==> src/rtl/usb_pkg.sv <==
// Shared types and constants for the USB RX bitstream front end.
package usb_pkg;

    typedef enum logic [1:0] {LS_J, LS_K, LS_SE0, LS_SE1} line_t;

    typedef enum logic [2:0] {IDLE, SYNC, DATA, EOP1, EOP2, ERR} rx_state_t;

    localparam int SYNC_ZEROS = 7;

    function automatic line_t classify(input logic dp, input logic dm);
        case ({dp, dm})
            2'b10:   return LS_J;
            2'b01:   return LS_K;
            2'b00:   return LS_SE0;
            default: return LS_SE1;
        endcase
    endfunction

endpackage

==> src/rtl/usb_nrzi_dec.sv <==
// Line-state classification and NRZI decode against the previous J/K level.
module usb_nrzi_dec
    import usb_pkg::*;
(
    input  logic  clk,
    input  logic  rst_b,
    input  logic  dp,
    input  logic  dm,
    input  logic  load_j,
    input  logic  advance,
    output line_t line,
    output logic  dbit
);

    logic prev_k;

    assign line = classify(dp, dm);
    // A 1 is "no transition": only meaningful when line is J or K.
    assign dbit = ((line == LS_K) == prev_k);

    always_ff @(posedge clk or negedge rst_b) begin
        if (!rst_b) begin
            prev_k <= 1'b0;
        end else if (advance) begin
            prev_k <= (line == LS_K);
        end else if (load_j) begin
            prev_k <= 1'b0;
        end
    end

endmodule

==> src/rtl/usb_rx_bitstream.sv <==
// USB RX front end: SYNC strip, NRZI decode, bit unstuffing and EOP detection,
// feeding payload bits to the packet decoder.
module usb_rx_bitstream
    import usb_pkg::*;
#(
    parameter int MAX_BITS  = 99,
    parameter int STUFF_RUN = 6,
    parameter int IDLE_J    = 2
) (
    input  logic clk,
    input  logic rst_b,
    input  logic sample_en,
    input  logic dp,
    input  logic dm,
    input  logic rx_ready_in,
    output logic bit_out,
    output logic bit_out_avail,
    output logic pkt_done,
    output logic rx_err,
    output logic rx_active
);

    localparam int JW = $clog2(IDLE_J + 1);

    rx_state_t      state, state_nxt;
    line_t          line;
    logic           dbit, is_jk, stuff_due;
    logic [2:0]     ones_cnt, zero_cnt;
    logic [6:0]     bit_cnt;
    logic [JW-1:0]  j_cnt;
    logic           fwd, drop, go_err, eop_ok;
    logic           bit_d, avail_d, done_d, err_d, active_d;

    usb_nrzi_dec u_nrzi (
        .clk     (clk),
        .rst_b   (rst_b),
        .dp      (dp),
        .dm      (dm),
        .load_j  (sample_en && state == IDLE),
        .advance (sample_en && is_jk),
        .line    (line),
        .dbit    (dbit)
    );

    assign is_jk     = (line == LS_J) || (line == LS_K);
    assign stuff_due = (ones_cnt == 3'(STUFF_RUN));

    // NOTE: sequential state uses non-blocking assignments so every register
    // samples pre-edge values regardless of process evaluation order.
    always_ff @(posedge clk or negedge rst_b) begin
        if (!rst_b) state <= IDLE;
        else        state <= state_nxt;
    end

    // NOTE: every signal gets a default at the top of the block so no path
    // leaves it unassigned, which would infer a latch.
    always_comb begin
        state_nxt = state;
        fwd       = 1'b0;
        drop      = 1'b0;
        go_err    = 1'b0;
        eop_ok    = 1'b0;
        if (sample_en) begin
            case (state)
                IDLE: if (line == LS_K) state_nxt = SYNC;
                SYNC: begin
                    if (!is_jk)    state_nxt = IDLE;
                    else if (dbit) state_nxt = (zero_cnt == 3'(SYNC_ZEROS)) ? DATA : IDLE;
                end
                DATA: begin
                    if (is_jk) begin
                        if (stuff_due) begin
                            if (dbit) go_err = 1'b1;
                            else      drop   = 1'b1;
                        end else if (bit_cnt == 7'(MAX_BITS) || !rx_ready_in) begin
                            go_err = 1'b1;
                        end else begin
                            fwd = 1'b1;
                        end
                    end else if (line == LS_SE0 && !stuff_due) begin
                        state_nxt = EOP1;
                    end else begin
                        go_err = 1'b1;
                    end
                end
                EOP1: begin
                    if (line == LS_SE0) state_nxt = EOP2;
                    else                go_err    = 1'b1;
                end
                EOP2: begin
                    if (line == LS_J) begin
                        eop_ok    = 1'b1;
                        state_nxt = IDLE;
                    end else if (line != LS_SE0) begin
                        go_err = 1'b1;
                    end
                end
                ERR: if (line == LS_J && j_cnt == JW'(IDLE_J - 1)) state_nxt = IDLE;
                default: state_nxt = IDLE;
            endcase
        end
        if (go_err) state_nxt = ERR;
    end

    // Flags are zero when sample_en is low, so pulses drop and levels hold.
    always_comb begin
        avail_d  = fwd;
        bit_d    = fwd ? dbit : bit_out;
        done_d   = go_err || eop_ok;
        err_d    = go_err;
        active_d = (state_nxt == DATA) || (state_nxt == EOP1) || (state_nxt == EOP2);
    end

    always_ff @(posedge clk or negedge rst_b) begin
        if (!rst_b) begin
            bit_out       <= 1'b0;
            bit_out_avail <= 1'b0;
            pkt_done      <= 1'b0;
            rx_err        <= 1'b0;
            rx_active     <= 1'b0;
        end else begin
            bit_out       <= bit_d;
            bit_out_avail <= avail_d;
            pkt_done      <= done_d;
            rx_err        <= err_d;
            rx_active     <= active_d;
        end
    end

    always_ff @(posedge clk or negedge rst_b) begin
        if (!rst_b) begin
            ones_cnt <= '0;
            zero_cnt <= '0;
            bit_cnt  <= '0;
            j_cnt    <= '0;
        end else if (sample_en) begin
            if (state == IDLE)
                zero_cnt <= 3'd1;
            else if (state == SYNC && is_jk && !dbit && zero_cnt != 3'(SYNC_ZEROS))
                zero_cnt <= zero_cnt + 3'd1;

            // SYNC's closing 1 is the first of the stuffing run.
            if (state == SYNC)  ones_cnt <= 3'd1;
            else if (drop)      ones_cnt <= 3'd0;
            else if (fwd)       ones_cnt <= dbit ? ones_cnt + 3'd1 : 3'd0;

            if (state == SYNC)  bit_cnt <= '0;
            else if (fwd)       bit_cnt <= bit_cnt + 7'd1;

            if (state != ERR)       j_cnt <= '0;
            else if (line == LS_J)  j_cnt <= j_cnt + JW'(1);
            else                    j_cnt <= '0;
        end
    end

endmodule
==> config.mk <==
export PLATFORM = asap7
export DESIGN_NAME = usb_rx_bitstream
export DESIGN_NICKNAME = d
export VERILOG_FILES = /design/src/rtl/usb_pkg.sv /design/src/rtl/usb_nrzi_dec.sv /design/src/rtl/usb_rx_bitstream.sv
export SDC_FILE = /design/constraint.sdc
export NUM_CORES = 1
export LEC_CHECK = 0
export ABC_AREA = 1
export BUFFER_PORTS_ARGS = -buffer_cell BUFx2_ASAP7_75t_R
export CAP_MARGIN = 0
export CORE_MARGIN = 1.2
export CORE_UTILIZATION = 50
export CORNER = TC
export DETAILED_ROUTE_END_ITERATION = 8
export HOLD_SLACK_MARGIN = 10.0
export MAX_ROUTING_LAYER = M5
export PLACE_DENSITY = 0.77
export SYNTH_ARGS = -nofsm -noshare
export SYNTH_HDL_FRONTEND = slang
export SYNTH_SLANG_ARGS = --single-unit
==> constraint.sdc <==
# times in ps, capacitances in fF
create_clock -name clk -period 335 [get_ports clk]
set_input_delay 50.25 -clock clk [delete_from_list [all_inputs] [get_ports clk]]
set_output_delay 50.25 -clock clk [all_outputs]
set_load 5 [all_outputs]
==> reports/summary.log, run 1 <==
INFO  grt            grt_pass1_vias=1429
INFO  layout         syn_to_final_growth=14.1%
INFO  sta            clock_skew=4.52ps
INFO  setup_path     worst-endpoint-arrival=334ps
INFO  sta            tightest_slew=108ps
INFO  logic_synthesis syn_area_per_cell=0.130um^2
INFO  job            max_cap_viol_count=0
INFO  logic_synthesis seq_area_frac_synth=0.379
INFO  power_and_ir_drop leakagePower=0.0188uW
INFO  sta            setup-tns-final=0ps
INFO  place          place_area=27.0um^2
INFO  setup_path     crit_chain=INVx1 > NOR2x1 > NAND2x1 > OR3x2 > NOR2x2 > NOR2x2 > NOR2x2 > OA21x2
INFO  layout         finish.net_count=228
INFO  sta            hold_ws=22.7ps
INFO  clock_network  clock_tree.buffer_depth=2
INFO  layout         layout.cell_area.non_filler=27.4um^2
INFO  logic_synthesis ys.warnings.count=1
INFO  layout         layout.filler_cells=279
INFO  worst_hold_path timing.hold.worst.class=in2async
INFO  floorplanning  die_y=9.33um
INFO  floorplanning  design.core.area=46.3um^2
INFO  clock_network  numClockSinks=24
INFO  clock_network  clkLatencyLatePin=50ps
INFO  detailed_routing route.vias.total=1546
INFO  sta            rsz0062_at_grt=no
INFO  layout         multi_input_gate_area_in_the_final_layout=12.7um^2
INFO  layout         antenna_cells=0
INFO  setup_path     timing.critical_path.slowest_cell_delay=74ps
INFO  grt            grt_usage=0.0720
INFO  setup_path     worst-path-max-fanout=9
INFO  floorplanning  die_area=87.0um^2
INFO  grt            grt.overflow.total=0
INFO  power_and_ir_drop total_power=262uW
INFO  place          detailed_place_hpwl=303um
INFO  floorplanning  floorplan.die.width=9.33um
INFO  floorplanning  design.portCount=11
INFO  logic_synthesis synth.ff_latch_count=24
INFO  logic_synthesis mappedNetlistArea=24.0um^2
INFO  logic_synthesis synth.cells.most_frequent=INVx1_ASAP7_75t_R, DFFASRHQNx1_ASAP7_75t_R, NOR2x1_ASAP7_75t_R
INFO  setup_path     number_of_buffer_and_inverter_instances_along_the_worst_setup_path=1
INFO  clock_network  cts_tree=done
INFO  detailed_routing route.final.wire_length=372um
INFO  detailed_routing drt_first_pass_iters=2
INFO  layout         layout-drive-gt1-share=0.208
INFO  power_and_ir_drop power-per-cell-area=9550nW/um^2
INFO  clock_network  clock-root-buffer=BUFx2_ASAP7_75t_R
INFO  sta            final-hold-violation-count=0
INFO  detailed_routing wl_per_cell=1.37um
INFO  logic_synthesis synthMostInstantiatedCell=INVx1_ASAP7_75t_R
INFO  sta            postLayoutSetupSlackWorst=36.7ps
INFO  place          placement.io_buffers=10
INFO  logic_synthesis yosys.cell_types.count=28
INFO  floorplanning  initial_utilization=0.518
INFO  grt            largest_net_degree_at_the_start_of_global_routing=25
INFO  grt            first_pass_grt_wire_length=628um
INFO  logic_synthesis dominant_register_cell_in_the_synthesized_netlist=DFFASRHQNx1_ASAP7_75t_R
INFO  detailed_routing vias_per_cell=5.70
INFO  setup_path     required=370ps
INFO  place          globalplace.congestion=0.562
INFO  clock_network  cts_inserted_buffers=3
INFO  clock_network  cts_post_setup_buffers_inserted=0
INFO  sta            setup_violations=0
INFO  logic_synthesis synth.area.top_cells=DFFASRHQNx1_ASAP7_75t_R, NOR2x1_ASAP7_75t_R, OAI21x1_ASAP7_75t_R
INFO  logic_synthesis post_synth_inst_count=185
INFO  outcome        status=finished clean
INFO  logic_synthesis synth_largest_area_cell=DFFASRHQNx1_ASAP7_75t_R
INFO  setup_path     worst_path_max_delay_cell=DFFASRHQNx1_ASAP7_75t_R
INFO  logic_synthesis share_of_synthesized_flip_flops_with_an_asynchronous_set_or_reset=1.00
INFO  sta            timing.slew.headroom=0.664
INFO  setup_path     critical_path.startpoint_type=flop
INFO  place          pre_cts_ws=26.5ps
INFO  setup_path     path_class=reg2reg
INFO  logic_synthesis synth_largest_type_area_fraction=0.379
INFO  detailed_routing antenna_left=0
INFO  sta            min_period_over_period=0.891
INFO  power_and_ir_drop vdd_ir_drop_max=2.17mV
INFO  setup_path     worst_path_most_repeated_cell=NOR2x2_ASAP7_75t_R
INFO  setup_path     worst_setup_path_end_kind=flop
INFO  clock_network  post_cts_resized=0
INFO  setup_path     critical_path.top_delay_family=simple AND/OR/NAND/NOR gates
INFO  sta            timing.final.crit_period=298ps
INFO  detailed_routing detail_route.iter0.violations=23
INFO  clock_network  h-tree-depth=1
INFO  detailed_routing detail_route.drc_violations=0
INFO  layout         sequential_cell_area=9.10um^2
INFO  floorplanning  rows=25
INFO  clock_network  clk_transition_reported_paths=42ps
INFO  sta            fmax=3350MHz
INFO  sta            final_max_slew_viol_count=0
-- area by class of cell --
class                           instances  share of cell area
Multi-Input combinational cell        118               0.464
Sequential cell                        24               0.332
Inverter                               37              0.0628
Tap cell                               50              0.0532
Timing Repair Buffer                   14              0.0389
Tie cell                               24              0.0383
Clock buffer                            3             0.00799
Clock inverter                          1             0.00266
-- flip-flops by register name (all words and copies together), names as in the netlist --
signal,count
bit_cnt,7
ones_cnt,3
state,3
zero_cnt,3
j_cnt,2
bit_out,1
bit_out_avail,1
pkt_done,1
rx_active,1
rx_err,1
u_nrzi.prev_k,1
-- cell usage in the layout, fill, tap and decap left out --
master and n:
BUFx3_ASAP7_75t_R 3, AND2x2_ASAP7_75t_R 5, AO32x1_ASAP7_75t_R 2, OR3x2_ASAP7_75t_R 1, XOR2x2_ASAP7_75t_R 5, NAND2x1_ASAP7_75t_R 20, OA21x2_ASAP7_75t_R 3, OR3x1_ASAP7_75t_R 1
OR4x1_ASAP7_75t_R 1, AOI21x1_ASAP7_75t_R 14, INVx2_ASAP7_75t_R 1, AOI22x1_ASAP7_75t_R 1, AO21x1_ASAP7_75t_R 7, INVx1_ASAP7_75t_R 34, AND3x1_ASAP7_75t_R 4, TIEHIx1_ASAP7_75t_R 24
NAND2x2_ASAP7_75t_R 2, AO22x2_ASAP7_75t_R 5, NOR2x2_ASAP7_75t_R 3, OAI21x1_ASAP7_75t_R 16, BUFx2_ASAP7_75t_R 14, NAND3x1_ASAP7_75t_R 3, XNOR2x2_ASAP7_75t_R 1, DFFASRHQNx1_ASAP7_75t_R 24
NOR3x1_ASAP7_75t_R 1, NOR2x1_ASAP7_75t_R 23, INVx3_ASAP7_75t_R 2, INVx5_ASAP7_75t_R 1
-- power breakdown --
part	switching, uW	internal, uW	total [uW]
sequential	15.7	82.8	98.6
clock	26.5	10.6	37.1
combinational	80.5	45.4	126
-- timing repair --
item / 4_1_cts / 5_1_grt
endpoints found under the hold margin: 24 / 0
hold buffers: 1 / 0
endpoints found under the setup margin: 0 / 0
-- cells by family (layout without fill, tap and decap cells) --
kind of cell / count (synthesis) / count (layout) / share of synthesized area
AO/OA/AOI/OAI: 48 / 48 / 0.230
other: 1 / 24 / 0.00182
AND/OR/NAND/NOR: 64 / 64 / 0.259
flip-flops: 24 / 24 / 0.379
buffers and inverters: 42 / 55 / 0.0899
XOR/XNOR: 6 / 6 / 0.0401
-- metal layers --
layer	vias to the layer above	global-route usage	wire length [um]
M1	629	-	-
M7	-	-	0
M6	0	-	0
M2	848	0.128	155
M3	62	0.114	184
M4	7	0.00793	22
M5	0	0.0180	10
-- worst paths after layout --
| path | from | cells after the start | slack (ps) | to |
|---|---|---|---|---|
| worst max-delay path | state[2]$_DFF_PN0_ | 8 | 37 | bit_cnt[1]$_DFFE_PN0P_ |
| worst min-delay path | rst_b | 2 | 23 | bit_cnt[4]$_DFFE_PN0P_ |
| worst max register to register | state[2]$_DFF_PN0_ | 8 | 37 | bit_cnt[1]$_DFFE_PN0P_ |
| worst min register to register | zero_cnt[2]$_DFFE_PN0P_ | 1 | 58 | zero_cnt[2]$_DFFE_PN0P_ |
| max in group asynchronous | rst_b | 2 | 284 | zero_cnt[0]$_DFFE_PN0P_ |
| min in group clk | sample_en | 2 | 29 | state[1]$_DFF_PN0_ |
-- through the flow --
stage	util	cells
6_report	0.591	271
5_1_grt	0.591	271
4_1_cts	0.591	271
3_5_place_dp	0.584	266
3_3_place_gp	0.584	266
2_1_floorplan	-	208
-- worst reg2reg max path, delay by kind of cell, from the launching register on --
kind / cells / stage delay [ps]
AOI/OAI and AO/OA: 1 / 24
and+or+nand+nor: 6 / 160
DFF: 1 / 74
buffers and inverters: 1 / 26
(Power assumes the default switching activity.)
==> run 2: changes to the inputs <==
--- a/config.mk
+++ b/config.mk
@@ -6,7 +6,7 @@
 export NUM_CORES = 1
 export LEC_CHECK = 0
 export ABC_AREA = 1
-export BUFFER_PORTS_ARGS = -buffer_cell BUFx2_ASAP7_75t_R
+export BUFFER_PORTS_ARGS = -buffer_cell BUFx3_ASAP7_75t_R
 export CAP_MARGIN = 0
 export CORE_MARGIN = 1.2
 export CORE_UTILIZATION = 50
==> run 2 against run 1 <==
- critical path depth is 2 higher
- cell area is 0.11% lower
- highest routed layer unchanged
- via count is 0.97% lower
- critical endpoint is now rx_active$_DFF_PN0_
- largest power group unchanged
- critical path type unchanged
==> reports/summary.log, run 2 (synthesis gave the netlist of run 1 again) <==
INFO  setup_path     critical_path.startpoint_type=flop
INFO  setup_path     required=366ps [-4 ps]
INFO  sta            fmax=3320MHz [-1.0%]
INFO  setup_path     worst_setup_path_end_kind=flop
INFO  floorplanning  die_area=87.0um^2 [unchanged]
INFO  job            max_cap_viol_count=0 [unchanged]
INFO  floorplanning  design.core.area=46.3um^2 [unchanged]
INFO  clock_network  cts_tree=done
INFO  place          pre_cts_ws=37.4ps [+10.9 ps]
INFO  grt            first_pass_grt_wire_length=599um [-4.6%]
INFO  floorplanning  initial_utilization=0.518 [unchanged]
INFO  place          placement.io_buffers=10 [unchanged]
INFO  sta            setup-tns-final=0ps [unchanged]
INFO  clock_network  cts_post_setup_buffers_inserted=0 [unchanged]
INFO  layout         largest_reg_flops=7 [unchanged]
INFO  place          place_area=27.0um^2 [-0.11%]
INFO  detailed_routing route.m3.wl=168um [-8.7%]
INFO  clock_network  clkLatencyLatePin=50ps [about the same]
INFO  layout         antenna_cells=0 [unchanged]
INFO  sta            clock_skew=5.00ps [+0.477 ps]
INFO  setup_path     worst-path-max-fanout=4 [-5]
INFO  sta            rsz0062_at_grt=no
INFO  grt            largest_net_degree_at_the_start_of_global_routing=25 [unchanged]
INFO  sta            timing.final.crit_period=301ps [+3.15 ps]
INFO  layout         final_common_cell=INVx1_ASAP7_75t_R
INFO  place          globalplace.congestion=0.578 [+2.9%]
INFO  floorplanning  rows=25 [unchanged]
INFO  floorplanning  die_y=9.33um [unchanged]
INFO  detailed_routing wl_per_cell=1.30um [-5.5%]
INFO  clock_network  numClockSinks=24 [unchanged]
INFO  layout         layout.filler_cells=266 [-4.7%]
INFO  layout         layout.cell_area.non_filler=27.4um^2 [-0.11%]
INFO  sta            timing.slew.headroom=0.766 [+0.102]
INFO  detailed_routing detail_route.drc_violations=0 [unchanged]
INFO  floorplanning  floorplan.die.width=9.33um [unchanged]
INFO  setup_path     r2r_cells=10 [+2]
INFO  sta            postLayoutSetupSlackWorst=33.5ps [-3.15 ps]
INFO  clock_network  clock-root-buffer=BUFx2_ASAP7_75t_R
INFO  detailed_routing wl_m4=13um [-41%]
INFO  power_and_ir_drop leakagePower=0.0190uW [+0.93%]
INFO  detailed_routing detail_route.iter0.violations=3 [-87%]
INFO  worst_hold_path timing.hold.worst.class=in2async
INFO  clock_network  clk_transition_reported_paths=43ps [about the same]
INFO  place          detailed_place_hpwl=285um [-6.0%]
INFO  layout         layout-drive-gt1-share=0.201 [-0.00723]
INFO  grt            grt_usage=0.0681 [-0.00395]
INFO  detailed_routing antenna_left=0 [unchanged]
INFO  detailed_routing wl_m2=158um [+1.9%]
INFO  floorplanning  design.portCount=11 [unchanged]
INFO  sta            setup_violations=0 [unchanged]
INFO  sta            final-hold-violation-count=0 [unchanged]
INFO  power_and_ir_drop power-per-cell-area=9570nW/um^2 [+0.25%]
INFO  power_and_ir_drop vdd_ir_drop_max=2.46mV [+13%]
INFO  clock_network  cts_inserted_buffers=3 [unchanged]
INFO  grt            grt.overflow.total=0 [unchanged]
INFO  layout         syn_to_final_growth=14.0%
INFO  clock_network  clock_tree.buffer_depth=2 [unchanged]
INFO  layout         largest_register=bit_cnt
INFO  layout         finish.net_count=226 [-0.88%]
INFO  detailed_routing vias_per_cell=5.69 [-0.23%]
INFO  sta            tightest_slew=75.0ps [-32.7 ps]
INFO  detailed_routing route.vias.total=1531 [-0.97%]
INFO  sta            final_max_slew_viol_count=0 [unchanged]
INFO  clock_network  post_cts_resized=0 [unchanged]
INFO  setup_path     worst-endpoint-arrival=333ps [about the same]
INFO  layout         commonest_cells_after_routing_fill_and_taps_aside=INVx1_ASAP7_75t_R, DFFASRHQNx1_ASAP7_75t_R, TIEHIx1_ASAP7_75t_R
INFO  grt            grt_pass1_vias=1360 [-4.8%]
INFO  outcome        status=finished clean
INFO  clock_network  h-tree-depth=1 [unchanged]
INFO  sta            min_period_over_period=0.900 [+0.00942]
INFO  detailed_routing drt_first_pass_iters=2 [unchanged]
INFO  setup_path     path_class=reg2reg
INFO  detailed_routing route.final.wire_length=349um [-6.2%]
run 2: cell count changes in the layout (fill, tap and decap cells not counted):
| cell | previous run | this run |
|---|---|---|
| BUFx2_ASAP7_75t_R | 14 | 4 |
| BUFx3_ASAP7_75t_R | 3 | 11 |
run 2: stage by stage:
stage          utilization  hold slack, ps  total power [uW]  cells
2_1_floorplan            -            29.1               209    208
3_3_place_gp         0.583            58.0               226    264
3_5_place_dp         0.583            58.8               227    264
4_1_cts              0.591            13.2               263    269
5_1_grt              0.591            12.7               273    269
6_report             0.591            11.4               262    269
run 2: area by class of cell:
| cell class | count | area (um^2) | share of cell area |
|---|---|---|---|
| timing repair buffer | 12 | 1.04 | 0.0378 |
| clock inverter | 1 | 0.0729 | 0.00267 |
| clock buffer | 3 | 0.219 | 0.00800 |
| sequential | 24 | 9.10 | 0.333 |
| multi-input combinational | 118 | 12.7 | 0.464 |
| tap | 50 | 1.46 | 0.0533 |
| inverter | 37 | 1.72 | 0.0629 |
| tie | 24 | 1.05 | 0.0384 |
run 2: where the power goes:
part	internal (uW)	switching [uW]
Combinational	46.4	79.6
Sequential	82.8	15.7
Clock	10.6	26.8
run 2: worst paths after layout:
kind / startpoint / slack [ps] / endpoint
setup reg to reg: state[2]$_DFF_PN0_ / 34 / rx_active$_DFF_PN0_
min in group clk: sample_en / 21 / state[1]$_DFF_PN0_
hold / removal: rst_b / 11 / bit_out_avail$_DFF_PN0_
setup / recovery: state[2]$_DFF_PN0_ / 34 / rx_active$_DFF_PN0_
max in group asynchronous: rst_b / 297 / state[1]$_DFF_PN0_
hold reg to reg: zero_cnt[2]$_DFFE_PN0P_ / 56 / zero_cnt[2]$_DFFE_PN0P_
run 2: critical path, stage by stage (launching register included):
cell and delay, ps:
DFFASRHQNx1_ASAP7_75t_R 76, INVx1_ASAP7_75t_R 29, NOR2x1_ASAP7_75t_R 22, NAND2x1_ASAP7_75t_R 23
NOR2x1_ASAP7_75t_R 21, AO21x1_ASAP7_75t_R 31, INVx1_ASAP7_75t_R 14, OAI21x1_ASAP7_75t_R 16
AOI21x1_ASAP7_75t_R 23, NAND2x1_ASAP7_75t_R 15, OAI21x1_ASAP7_75t_R 9
run 2: per-layer routing:
metal  vias up  global-route usage  share of wire
M7           -                   -              0
M6           0                   -              0
M5           0              0.0170          0.023
M4           7             0.00839          0.037
M3          36              0.0985           0.48
M2         863               0.131           0.45
M1         625                   -              -
run 2: repair_timing:
action,CTS,global route
hold endpoints to repair,24,0
endpoints found under the setup margin,0,0
hold buffers,1,0
